**config.mk**
```make
export PLATFORM = asap7
export DESIGN_NAME = instr_sequencer
export DESIGN_NICKNAME = d
export VERILOG_FILES = /design/src/rtl/seq_pkg.sv /design/src/rtl/mem_wait_timer.sv /design/src/rtl/instr_sequencer.sv
export SDC_FILE = /design/constraint.sdc
export NUM_CORES = 1
export LEC_CHECK = 0
export BUFFER_PORTS_ARGS = -buffer_cell BUFx4_ASAP7_75t_R
export CAP_MARGIN = 40
export CORE_ASPECT_RATIO = 0.6
export CORE_MARGIN = 1
export CORE_UTILIZATION = 55
export CORNER = BC
export DETAILED_ROUTE_END_ITERATION = 6
export PLACE_DENSITY = 0.79
export SLEW_MARGIN = 40
export SYNTH_ARGS = -nofsm -noshare
export SYNTH_HDL_FRONTEND = slang
export SYNTH_SLANG_ARGS = --single-unit
export TNS_END_PERCENT = 1
```
**constraint.sdc**
```tcl
# times in ps, capacitances in fF
create_clock -name clk -period 430 [get_ports clk]
set_clock_uncertainty 5 [all_clocks]
set_input_delay 64.5 -clock clk [delete_from_list [all_inputs] [get_ports clk]]
set_output_delay 64.5 -clock clk [all_outputs]
set_load 5 [all_outputs]
```
**src/rtl/seq_pkg.sv**
```systemverilog
// State, opcode-class types and opcode map shared by the instruction sequencer.
package seq_pkg;

   typedef enum logic [2:0] {
      IDLE, FETCH, DECODE, EXEC, MEM, WB, HALT, ERR
   } state_e;

   typedef enum logic [2:0] {
      CLS_ALU, CLS_LOAD, CLS_STORE, CLS_BRANCH, CLS_JUMP, CLS_HALT
   } opc_class_e;

   localparam logic [5:0] OPC_LOAD  = 6'd12;
   localparam logic [5:0] OPC_STORE = 6'd13;
   localparam logic [5:0] OPC_BR_LO = 6'd14;
   localparam logic [5:0] OPC_BR_HI = 6'd19;
   localparam logic [5:0] OPC_J_LO  = 6'd20;
   localparam logic [5:0] OPC_J_HI  = 6'd22;

   // The halt opcode is checked first so it wins even if configured inside another range.
   function automatic opc_class_e opc_class(input logic [5:0] opc, input logic [5:0] halt_opc);
      opc_class_e c;
      if (opc == halt_opc)
         c = CLS_HALT;
      else if (opc == OPC_LOAD)
         c = CLS_LOAD;
      else if (opc == OPC_STORE)
         c = CLS_STORE;
      else if (opc >= OPC_BR_LO && opc <= OPC_BR_HI)
         c = CLS_BRANCH;
      else if (opc >= OPC_J_LO && opc <= OPC_J_HI)
         c = CLS_JUMP;
      else
         c = CLS_ALU;
      return c;
   endfunction

endpackage

```
**src/rtl/mem_wait_timer.sv**
```systemverilog
// Counts cycles a memory request has waited; expired flags the last allowed wait cycle.
// Latency: expired is a combinational compare on the registered count.
// Backpressure: none; clear dominates count.
module mem_wait_timer #(
   parameter int MEM_TIMEOUT = 16
) (
   input  logic clk,
   input  logic rst,
   input  logic clear,
   input  logic count,
   output logic expired
);

   logic [7:0] cnt;

   always_ff @(posedge clk) begin
      if (rst || clear)
         cnt <= '0;
      else if (count)
         cnt <= cnt + 8'd1;
   end

   assign expired = (cnt == 8'(MEM_TIMEOUT - 1));

endmodule

```
**src/rtl/instr_sequencer.sv**
```systemverilog
// Multi-cycle fetch/decode/exec/mem/writeback sequencer driving PC, IR, regfile and dmem strobes.
// Latency: branch 3, ALU/store/jump 4, load 5 cycles, plus one per memory wait cycle.
// Backpressure: memory req held until ack; MEM_TIMEOUT cycles without ack parks the block in ERR.
module instr_sequencer
   import seq_pkg::*;
#(
   parameter int HALT_OPC    = 63,
   parameter int MEM_TIMEOUT = 16,
   parameter int CNT_W       = 32
) (
   input  logic             clk,
   input  logic             rst,
   input  logic             start,
   output logic             imem_req,
   input  logic             imem_ack,
   input  logic [31:0]      instruction,
   output logic             ir_load,
   output logic             dmem_req,
   output logic             dmem_write,
   input  logic             dmem_ack,
   input  logic             branch_taken,
   output logic             pc_inc,
   output logic             pc_load,
   output logic             reg_write,
   output logic             busy,
   output logic             halted,
   output logic             error,
   output logic [CNT_W-1:0] retired_count,
   output logic [CNT_W-1:0] cycle_count
);

   state_e     state;
   logic [5:0] opc_q;
   opc_class_e opc_cls;
   logic       waiting;
   logic       tmr_expired;
   logic       retire;
   logic       unused_instr;

   assign opc_cls      = opc_class(opc_q, 6'(HALT_OPC));
   assign unused_instr = ^instruction[25:0];

   // Timer runs only while a request is outstanding and unacknowledged; any other cycle rearms it.
   assign waiting = (state == FETCH && !imem_ack) || (state == MEM && !dmem_ack);

   mem_wait_timer #(.MEM_TIMEOUT(MEM_TIMEOUT)) u_timer (
      .clk     (clk),
      .rst     (rst),
      .clear   (!waiting),
      .count   (waiting),
      .expired (tmr_expired)
   );

   always_ff @(posedge clk) begin
      if (rst) begin
         state <= IDLE;
         opc_q <= '0;
      end else begin
         unique case (state)
            IDLE:   if (start) state <= FETCH;
            FETCH: begin
               if (imem_ack) begin
                  opc_q <= instruction[31:26];
                  state <= DECODE;
               end else if (tmr_expired) begin
                  state <= ERR;
               end
            end
            DECODE: state <= (opc_cls == CLS_HALT) ? HALT : EXEC;
            EXEC: begin
               if (opc_cls == CLS_LOAD || opc_cls == CLS_STORE)
                  state <= MEM;
               else if (opc_cls == CLS_BRANCH)
                  state <= FETCH;
               else
                  state <= WB;
            end
            MEM: begin
               if (dmem_ack)
                  state <= (opc_cls == CLS_STORE) ? FETCH : WB;
               else if (tmr_expired)
                  state <= ERR;
            end
            WB:     state <= FETCH;
            HALT:   state <= HALT;
            ERR:    state <= ERR;
            default: state <= IDLE;
         endcase
      end
   end

   assign imem_req   = (state == FETCH);
   assign dmem_req   = (state == MEM);
   assign dmem_write = (state == MEM) && (opc_cls == CLS_STORE);
   assign busy       = !(state == IDLE || state == HALT || state == ERR);
   assign halted     = (state == HALT);
   assign error      = (state == ERR);

   // Strobes are masked during reset so a handshake completing in the reset cycle has no effect.
   assign ir_load   = !rst && (state == FETCH) && imem_ack;
   assign reg_write = !rst && (state == WB);
   assign pc_inc    = !rst && (((state == EXEC) && (opc_cls == CLS_BRANCH) && !branch_taken) ||
                               ((state == MEM) && (opc_cls == CLS_STORE) && dmem_ack) ||
                               ((state == WB) && (opc_cls != CLS_JUMP)));
   assign pc_load   = !rst && (((state == EXEC) && (opc_cls == CLS_BRANCH) && branch_taken) ||
                               ((state == WB) && (opc_cls == CLS_JUMP)));
   assign retire    = ((state == EXEC) && (opc_cls == CLS_BRANCH)) ||
                      ((state == MEM) && (opc_cls == CLS_STORE) && dmem_ack) ||
                      (state == WB);

   always_ff @(posedge clk) begin
      if (rst) begin
         retired_count <= '0;
         cycle_count   <= '0;
      end else begin
         if (retire && retired_count != '1)
            retired_count <= retired_count + CNT_W'(1);
         if (busy && cycle_count != '1)
            cycle_count <= cycle_count + CNT_W'(1);
      end
   end

endmodule

```
==> summary.txt, run 1 <==
STA
  – Final setup violation count: 0
  – Max Freq: 3130 MHz
  – RSZ-0062 raised after global routing: no
  – Max-slew violations: 0
  – Final Hold Viols: 0
  – Tcrit/Tclk final: 0.744
  – Slack of the critical path: 110 ps
  – Hold slack: 33.6 ps
  – Fin crit period: 320 ps
  – Slew @ Worst Pin: 134 ps
  – TNS Setup: 0 ps
  – Slew HR: 0.581

Synthesis
  – Sequential share of the synthesized area: 0.380
  – Post-Syn Instances: 500
  – Synth top area share: 0.380
  – List of most frequent post-synthesis cells: 91 x INVx1, 81 x DFFHQNx1, 34 x AND3x1, 34 x OR3x1, 26 x OAI21x1
  – Count leader, synth: INVx1
  – Number of synthesized register bits: 81
  – Synth warn: 1
  – Syn_nets: 538
  – Avg Cell Area, Syn: 0.124 µm²
  – Top cells by area, synth: DFFHQNx1 38%, INVx1 6.4%, OAI21x1 4.9%
  – Count of cell types in the netlist: 37
  – Biggest area consumer among synthesized cells: DFFHQNx1
  – Async SR Flop Fraction: 0
  – Commonest register cell after synthesis: DFFHQNx1
  – Cell Area, Synth: 62.2 µm²

Clock network
  – # resized after CTS: 0
  – CTS root buffer: BUFx4
  – CTS sink cnt: 81
  – Worst-Skew Late Latency: 50 ps
  – Setup repair bufs after CTS: 0
  – Clock Path Buffers: 2
  – CTS tree: done
  – Htree depth: 3
  – CTS Buf Count: 9
  – Worst-path clk slew: 20 ps
  – Post-cts hold buffer count: 0

Worst setup path
  – Worst setup SP type: flip-flop
  – Critical Path Max Stage Delay: 65 ps
  – Crit-path leading delay family: simple AND/OR/NAND/NOR gates
  – Reg2reg setup slack: 118 ps
  – Worst-path cell chain: INVx1 > AND3x1 > AND3x1 > AO221x1 > AND2x2 > BUFx4
  – Crit Path Max Fanout: 11
  – Crit-path most repeated cell: AND3x1
  – WS Path Type: reg -> out
  – CP arrival: 250 ps
  – Slowest stage cell, crit path: DFFHQNx1
  – WP buf/inv: 2
  – CP required: 361 ps
  – Crit end category: primary output

Worst hold path
  – Worst Hold Class: reg -> reg

Cells and area
  – Reg area: 23.6 µm²
  – N_diodes: 0
  – Proportion of layout cells with a drive suffix above 1: 0.329
  – Final net count: 613
  – # fillers: 583
  – Multi-input gate area: 32.8 µm²
  – End-of-flow core utilization: 0.668
  – Layout area overhead: 18.7%
  – Non-Filler Instances: 640

Global routing
  – GRT overflow: 0
  – GRT Resource Usage Total: 0.0959
  – Largest net degree at the start of global routing: 38
  – Vias in the first global route: 4297
  – First-pass GRT wire length: 2000 µm

Place
  – IO Port Bufs: 85
  – Final GP Congestion: 0.567
  – Post-Place Setup Slack: 119 ps
  – Hpwl dp: 921 µm
  – Placed cell count: 624

Detailed routing
  – Drt drc: 0
  – DR vias/cell: 7.34
  – Final WL: 1240 µm
  – Final ANT Viol Nets: 0
  – Iteration-0 DRC Markers: 146
  – Avg WL per Cell: 1.94 µm
  – Vias: 4696
  – Pre-Repair DR Iteration Count: 4

Run status
  – Status: finished, final reports clean

Die
  – Initial Util: 0.562
  – Chip Height: 10.2 µm
  – Io pins: 112
  – Die ar.: 161 µm²
  – # rows: 30
  – Core box area: 111 µm²
  – Die width: 15.7 µm

Pwr
  – Peak VDD IR: 2.93 mV
  – Power Dens Cells: 8200 nW/µm²
  – LEAKAGE: 47.7 nW

Run
  – Number of max-cap violations: 0
## power by group
group	total, mW	internal, mW	leakage [nW]	switching, mW
clock network	0.269	0.162	2.43	0.108
registers	0.293	0.287	13.3	0.00545
logic	0.0439	0.0192	32.0	0.0247
## layout make-up
cell class,instances,share of cell area
Tap cell,60,0.0237
Inverter,91,0.0539
Clock inverter,2,0.00533
Multi-Input combinational cell,305,0.444
Clock buffer,14,0.0337
Timing Repair Buffer,87,0.120
Sequential cell,81,0.320
## layer usage
metal,routed length (µm),vias to the layer above,global-route usage
M5,43,0,0.0269
M2,526,2481,0.241
M7,0,-,0
M3,527,278,0.165
M6,0,0,0
M1,-,1880,-
M4,142,57,0.0371
## metrics by stage
step / power (mW) / area (µm²)
after floorplan: 0.339 / 62.2
after global placement: 0.347 / 71.0
after detailed placement: 0.348 / 71.0
after CTS: 0.607 / 73.9
after global routing: 0.618 / 73.9
final: 0.606 / 73.9
## cells by family after synthesis
| group | after synthesis | share of synthesized area |
|---|---|---|
| AND/OR/NAND/NOR | 189 | 0.295 |
| buffers and inverters | 114 | 0.0933 |
| XOR/XNOR | 8 | 0.0206 |
| AO/OA/AOI/OAI | 108 | 0.211 |
| flip-flops | 81 | 0.380 |
## layout by cell type (no fill, tap or decap), types with 3 or more instances in the layout
cell and n:
AND2x2 17, AND3x1 34, AND4x1 4, AND5x1 3, AO21x1 16, AOI211x1 6, AOI21x1 13, AOI221x1 5
BUFx12 3, BUFx4 94, DFFHQNx1 81, INVx1 91, NAND2x1 14, NOR2x1 18, NOR3x1 9, OA211x2 19
OA21x2 13, OAI21x1 26, OR2x2 13, OR3x1 34, OR4x1 18, OR4x2 9, OR5x1 11, XNOR2x2 6
## registers in the layout (all words and copies together) (netlist names)
name,count
state,3
opc_q,6
cycle_count,32
retired_count,32
u_timer.cnt,8
## path summary, 6_finish.rpt
path | end | from | cells past startpoint
worst max-delay path | pc_inc | state[2] | 6
worst min-delay path | cycle_count[31] | cycle_count[31] | 1
worst max register to register | retired_count[31] | retired_count[0] | 6
worst min register to register | cycle_count[31] | cycle_count[31] | 1
Note: power is estimated with default switching activity, not from simulation.
==> run 2, diff against run 1 <==
==> constraint.sdc (replaced) <==
# times in ps, capacitances in fF
create_clock -name clk -period 310 [get_ports clk]
set_clock_uncertainty 5 [all_clocks]
set_input_delay 46.5 -clock clk [delete_from_list [all_inputs] [get_ports clk]]
set_output_delay 46.5 -clock clk [all_outputs]
set_load 5 [all_outputs]
==> summary.txt, run 2 (synthesized netlist as in run 1, its figures left out) <==
Run
  – Number of max-cap violations: 0 (unchanged)

Pwr
  – Clock network power share: 0.375 (-0.070)
  – Design Power: 0.750 mW (+24%)
  – Sw Pwr: 0.176 mW (+28%)
  – Flop pwr share: 0.542 (+0.059)
  – Power Dens Cells: 10200 nW/µm² (+24%)
  – Internal: 0.574 mW (+23%)
  – Peak VDD IR: 2.77 mV (-5.6%)
  – Comb power frac: 0.083 (+0.011)
  – Switching share of power: 0.235 (+0.00719)
  – LEAKAGE: 47.6 nW (-0.20%)

Cells and area
  – Post-route cell area: 73.4 µm² (-0.61%)
  – Non-Filler Instances: 645 (+0.78%)
  – Most frequent cells in the layout: 94 x BUFx4, 91 x INVx1, 80 x DFFHQNx1, 34 x OR3x1, 34 x AND3x1
  – # fillers: 546 (-6.3%)
  – Reg area: 23.6 µm² (about the same)
  – Final net count: 618 (+0.82%)
  – Multi-input gate area: 32.8 µm² (unchanged)
  – Most common cell after layout, fill and taps aside: BUFx4
  – N_diodes: 0 (unchanged)
  – Proportion of layout cells with a drive suffix above 1: 0.337 (+0.00744)
  – Top flop regs: cycle_count: 32 flops, retired_count: 32 flops, u_timer.cnt: 8 flops
  – Layout area overhead: 18.0%

Global routing
  – Largest net degree at the start of global routing: 29 (-24%)
  – First-pass GRT wire length: 2010 µm (+0.40%)
  – GRT Resource Usage Total: 0.0964 (+0.000567)
  – Vias in the first global route: 4420 (+2.9%)
  – GRT overflow: 0 (unchanged)

Place
  – IO Port Bufs: 85 (unchanged)
  – Final GP Congestion: 0.562 (-0.88%)
  – Dpl cell area: 71.5 µm² (+0.70%)
  – Hpwl dp: 944 µm (+2.5%)
  – Post-Place Setup Slack: 29.0 ps (-89.9 ps)
  – Placed cell count: 629 (+0.80%)

Die
  – Io pins: 112 (unchanged)
  – # rows: 30 (unchanged)
  – Initial Util: 0.562 (unchanged)
  – Chip Height: 10.2 µm (unchanged)
  – Die ar.: 161 µm² (unchanged)
  – Core box area: 111 µm² (unchanged)
  – Die width: 15.7 µm (unchanged)

STA
  – Final setup violation count: 0 (unchanged)
  – Fin crit period: 300 ps
  – Slew @ Worst Pin: 102 ps (-32.2 ps)
  – Max Freq: 3330 MHz
  – Max-slew violations: 0 (unchanged)
  – Tcrit/Tclk final: 0.969
  – Final Hold Viols: 0 (unchanged)
  – RSZ-0062 raised after global routing: no
  – Slack of the critical path: 9.67 ps (-101 ps)
  – TNS Setup: 0 ps (unchanged)
  – Slew HR: 0.682 (+0.101)

Clock network
  – Htree depth: 3 (unchanged)
  – Worst-path clk slew: 19 ps (about the same)
  – Worst-Skew Late Latency: 48 ps (-2 ps)
  – CTS Buf Count: 9 (unchanged)
  – CTS sink cnt: 81 (unchanged)
  – Post-cts hold buffer count: 0 (unchanged)
  – Clock Path Buffers: 2 (unchanged)
  – CTS tree: done
  – CTS root buffer: BUFx4

Detailed routing
  – M4 routed wirelength: 152 µm (+7.0%)
  – Routed length on M2: 516 µm (-1.9%)
  – Final ANT Viol Nets: 0 (unchanged)
  – Pre-Repair DR Iteration Count: 4 (unchanged)
  – DR vias/cell: 7.48 (+2.0%)
  – Drt drc: 0 (unchanged)
  – Vias: 4827 (+2.8%)
  – Final WL: 1250 µm (+0.81%)
  – Iteration-0 DRC Markers: 156 (+6.8%)
  – Avg WL per Cell: 1.94 µm (about the same)
  – M3 WL: 539 µm (+2.3%)

Worst setup path
  – CP required: 259 ps (-102 ps)
  – Crit end category: primary output
  – WS Path Type: reg -> out
  – Crit Path Max Fanout: 9 (-2)
  – Worst setup SP type: flip-flop
  – CP arrival: 249 ps (about the same)

Run status
  – Status: finished, final reports clean

Worst hold path
  – Worst Hold Class: in -> reg
==> run 2: cell count changes in the layout (fill, tap and decap cells not counted), sizes merged <==
cell     delta
BUF         +7
CKINVDC     -1
INV         -1
==> run 2: what timing repair did <==
item | CTS | global route
setup buffers | 0 | 0
resized for setup | 0 | 1
endpoints found under the setup margin | 0 | 1
==> run 2: worst max-delay path, cell delays in order (launching register included) <==
cell      delay [ps]
DFFHQNx1          58
INVx1             34
AND4x1            25
OA21x2            24
AO221x1           23
AND2x2            14
BUFx4             20
==> run 2: stage by stage <==
stage | util | hold WS (ps)
after global placement | 0.646 | 31.8
after detailed placement | 0.646 | 32.1
after CTS | 0.664 | 17.1
after global routing | 0.664 | 15.5
after floorplan | - | 30.7
final | 0.664 | 18.8
==> run 2: cell type report <==
cell class | count | area share
well taps | 60 | 0.0238
multi-input cells | 305 | 0.447
flip-flops and latches | 81 | 0.322
inverters | 91 | 0.0542
repair buffers | 92 | 0.127
clock buffers | 16 | 0.0262
==> run 2: worst paths after layout <==
check | to | depth (start not counted) | start | slack (ps)
worst max-delay path | pc_inc | 6 | state[1] | 10
worst min-delay path | opc_q[1] | 2 | instruction[27] | 19
worst max register to register | retired_count[31] | 6 | retired_count[2] | 25
worst min register to register | cycle_count[31] | 1 | cycle_count[31] | 32
==> run 2: power by group through the flow <==
stage	combinational (mW)	clock [mW]	sequential (mW)
6_report	0.0621	0.281	0.406
5_1_grt	0.0644	0.293	0.407
4_1_cts	0.0618	0.283	0.407
3_5_place_dp	0.0617	0	0.422
3_3_place_gp	0.0612	0	0.421
2_1_floorplan	0.0510	0	0.419
==> run 2: routing by layer <==
| layer | global-route usage | part of all wire | vias to the layer above |
|---|---|---|---|
| M3 | 0.167 | 0.43 | 336 |
| M4 | 0.0347 | 0.12 | 53 |
| M5 | 0.0283 | 0.034 | 0 |
| M2 | 0.241 | 0.41 | 2548 |
| M6 | 0 | 0 | 0 |
| M1 | - | - | 1890 |
| M7 | 0 | 0 | - |
==> run 3, diff against run 2 <==
--- a/config.mk
+++ b/config.mk
@@ -7,12 +7,12 @@
 export LEC_CHECK = 0
 export BUFFER_PORTS_ARGS = -buffer_cell BUFx4_ASAP7_75t_R
 export CAP_MARGIN = 40
-export CORE_ASPECT_RATIO = 0.6
 export CORE_MARGIN = 1
 export CORE_UTILIZATION = 55
 export CORNER = BC
 export DETAILED_ROUTE_END_ITERATION = 6
 export PLACE_DENSITY = 0.79
+export RECOVER_POWER = 25
 export SLEW_MARGIN = 40
 export SYNTH_ARGS = -nofsm -noshare
 export SYNTH_HDL_FRONTEND = slang
==> summary.txt, run 3 (synthesized netlist as in run 1, its figures left out) <==
Worst setup path
  – RR Endpoint: retired_count[16]
  – WS Path Type: reg -> out
  – Crit end category: primary output
  – CP required: 259 ps (about the same)
  – Reg-to-Reg Start: retired_count[3]
  – R2r worst-path depth: 7 (+1)
  – Reg2reg setup slack: 38 ps (+13 ps)
  – Crit Path Max Fanout: 8 (-1)
  – Worst setup SP type: flip-flop
  – CP arrival: 250 ps (about the same)

Detailed routing
  – Final ANT Viol Nets: 0 (unchanged)
  – Routed length on M2: 467 µm (-9.5%)
  – M4 routed wirelength: 73 µm (-52%)
  – Drt drc: 0 (unchanged)
  – M3 WL: 584 µm (+8.3%)
  – Final WL: 1160 µm (-7.4%)
  – DR vias/cell: 7.05 (-5.8%)
  – Iteration-0 DRC Markers: 67 (-57%)
  – Vias: 4668 (-3.3%)
  – Pre-Repair DR Iteration Count: 4 (unchanged)
  – Top layer in use: M5
  – Avg WL per Cell: 1.75 µm (-9.7%)

Cells and area
  – Top flop regs: cycle_count: 32 flops, retired_count: 32 flops, u_timer.cnt: 8 flops
  – Reg area: 23.6 µm² (unchanged)
  – Non-Filler Instances: 662 (+2.6%)
  – Final net count: 617 (-0.16%)
  – Most frequent cells in the layout: 91 x INVx1, 85 x BUFx4, 80 x DFFHQNx1, 34 x OR3x1, 34 x AND3x1
  – # fillers: 605 (+11%)
  – Proportion of layout cells with a drive suffix above 1: 0.336 (-0.00114)
  – N_diodes: 0 (unchanged)
  – Most common cell after layout, fill and taps aside: INVx1
  – Layout area overhead: 18.5%
  – Multi-input gate area: 32.8 µm² (unchanged)

Worst hold path
  – Worst Hold Class: in -> reg
  – Hold Crit Depth: 2 (unchanged)
  – Hold wc startpoint: instruction[27]
  – Hold EP: opc_q[1]

Place
  – Final GP Congestion: 0.542 (-3.5%)
  – IO Port Bufs: 85 (unchanged)
  – Hpwl dp: 877 µm (-7.1%)
  – Placed cell count: 646 (+2.7%)
  – Post-Place Setup Slack: 45.2 ps (+16.2 ps)

Clock network
  – CTS Buf Count: 9 (unchanged)
  – Worst-Skew Late Latency: 49 ps (about the same)
  – CTS sink cnt: 81 (unchanged)
  – Worst-path clk slew: 30 ps (+11 ps)
  – Htree depth: 3 (unchanged)
  – Setup repair bufs after CTS: 0 (unchanged)
  – Clock Path Buffers: 2 (unchanged)
  – CTS tree: done
  – CTS root buffer: BUFx2

Global routing
  – Largest net degree at the start of global routing: 36 (+24%)
  – First-pass GRT wire length: 1970 µm (-2.1%)
  – GRT Resource Usage Total: 0.0904 (-0.00605)
  – GRT overflow: 0 (unchanged)
  – Vias in the first global route: 4473 (+1.2%)

Die
  – Die ar.: 160 µm² (-0.88%)
  – # rows: 39 (+30%)
  – Initial Util: 0.558 (-0.00398)
  – Die width: 12.6 µm (-20%)
  – Io pins: 112 (unchanged)
  – Chip Height: 12.6 µm (+23%)
  – Core box area: 111 µm² (+0.71%)

Pwr
  – Power Dens Cells: 9980 nW/µm² (-2.2%)
  – LEAKAGE: 47.4 nW (-0.47%)
  – Peak VDD IR: 4.59 mV (+66%)
  – Design Power: 0.736 mW (-1.8%)

STA
  – Final setup violation count: 0 (unchanged)
  – Slew @ Worst Pin: 73.7 ps (-28.1 ps)
  – TNS Setup: 0 ps (unchanged)
  – Max Freq: 3320 MHz (-0.39%)
  – Max-slew violations: 0 (unchanged)
  – RSZ-0062 raised after global routing: no
  – Slack of the critical path: 8.49 ps (-1.19 ps)
  – Fin crit period: 302 ps (+1.19 ps)
  – Slew HR: 0.770 (+0.0878)
  – Final Hold Viols: 0 (unchanged)
  – Tcrit/Tclk final: 0.973 (+0.00383)

Run status
  – Status: finished, final reports clean

Run
  – Number of max-cap violations: 0 (unchanged)
run 3: cell types whose count changed in the layout (fill, tap and decap cells not counted), sizes merged:
cell  delta
BUF      -3
INV      +2
run 3: report_power, final:
group          internal (mW)  switching (mW)  leakage, nW  total [mW]
clock network          0.128           0.142         1.42       0.270
logic                 0.0268          0.0340         32.6      0.0608
registers              0.398         0.00712         13.4       0.406
total                  0.553           0.183         47.4       0.736
run 3: metal layers:
| metal | vias to the layer above | GRT usage |
|---|---|---|
| M6 | 0 | 0 |
| M7 | - | 0 |
| M4 | 56 | 0.0234 |
| M1 | 1888 | - |
| M5 | 0 | 0.0283 |
| M3 | 202 | 0.187 |
| M2 | 2522 | 0.201 |
run 3: final cells by class:
type	count	share of cell area
flip-flops and latches	81	0.320
clock buffers	14	0.0221
multi-input cells	305	0.445
repair buffers	91	0.125
clock inverters	2	0.00237
well taps	78	0.0308
inverters	91	0.0540
run 3: worst max path at each step:
stage / startpoint / cells past startpoint / end / slack (ps)
2_1_floorplan: retired_count[3] / 8 / retired_count[31] / 29
4_1_cts: state[1] / 6 / pc_inc / 9
3_5_place_dp: cycle_count[11] / 6 / cycle_count[24] / 45
3_3_place_gp: cycle_count[11] / 6 / cycle_count[22] / 49
5_1_grt: state[0] / 6 / pc_inc / 0.5
6_report: state[2] / 7 / pc_inc / 8
run 3: what timing repair did:
action / in CTS / in global routing
hold endpoints to repair: 0 / 0
hold buffers: 0 / 0
gates resized for setup: 0 / 1
setup endpoints to repair: 0 / 2
run 3: worst max-delay path: stages, from the launching register on:
cell and delay [ps]:
DFFHQNx1 49, BUFx2 27, INVx1 18, AND3x1 30
AND3x1 23, AO221x1 19, AND2x2 14, BUFx4 20
run 3: metrics by stage:
step / cell area (µm²) / hold WS (ps) / util
6_report: 73.7 / 16.1 / 0.662
2_1_floorplan: 62.2 / 30.7 / -
4_1_cts: 73.7 / 15.4 / 0.662
3_5_place_dp: 71.9 / 32.6 / 0.645
5_1_grt: 73.7 / 13.5 / 0.662
3_3_place_gp: 71.9 / 32.4 / 0.645
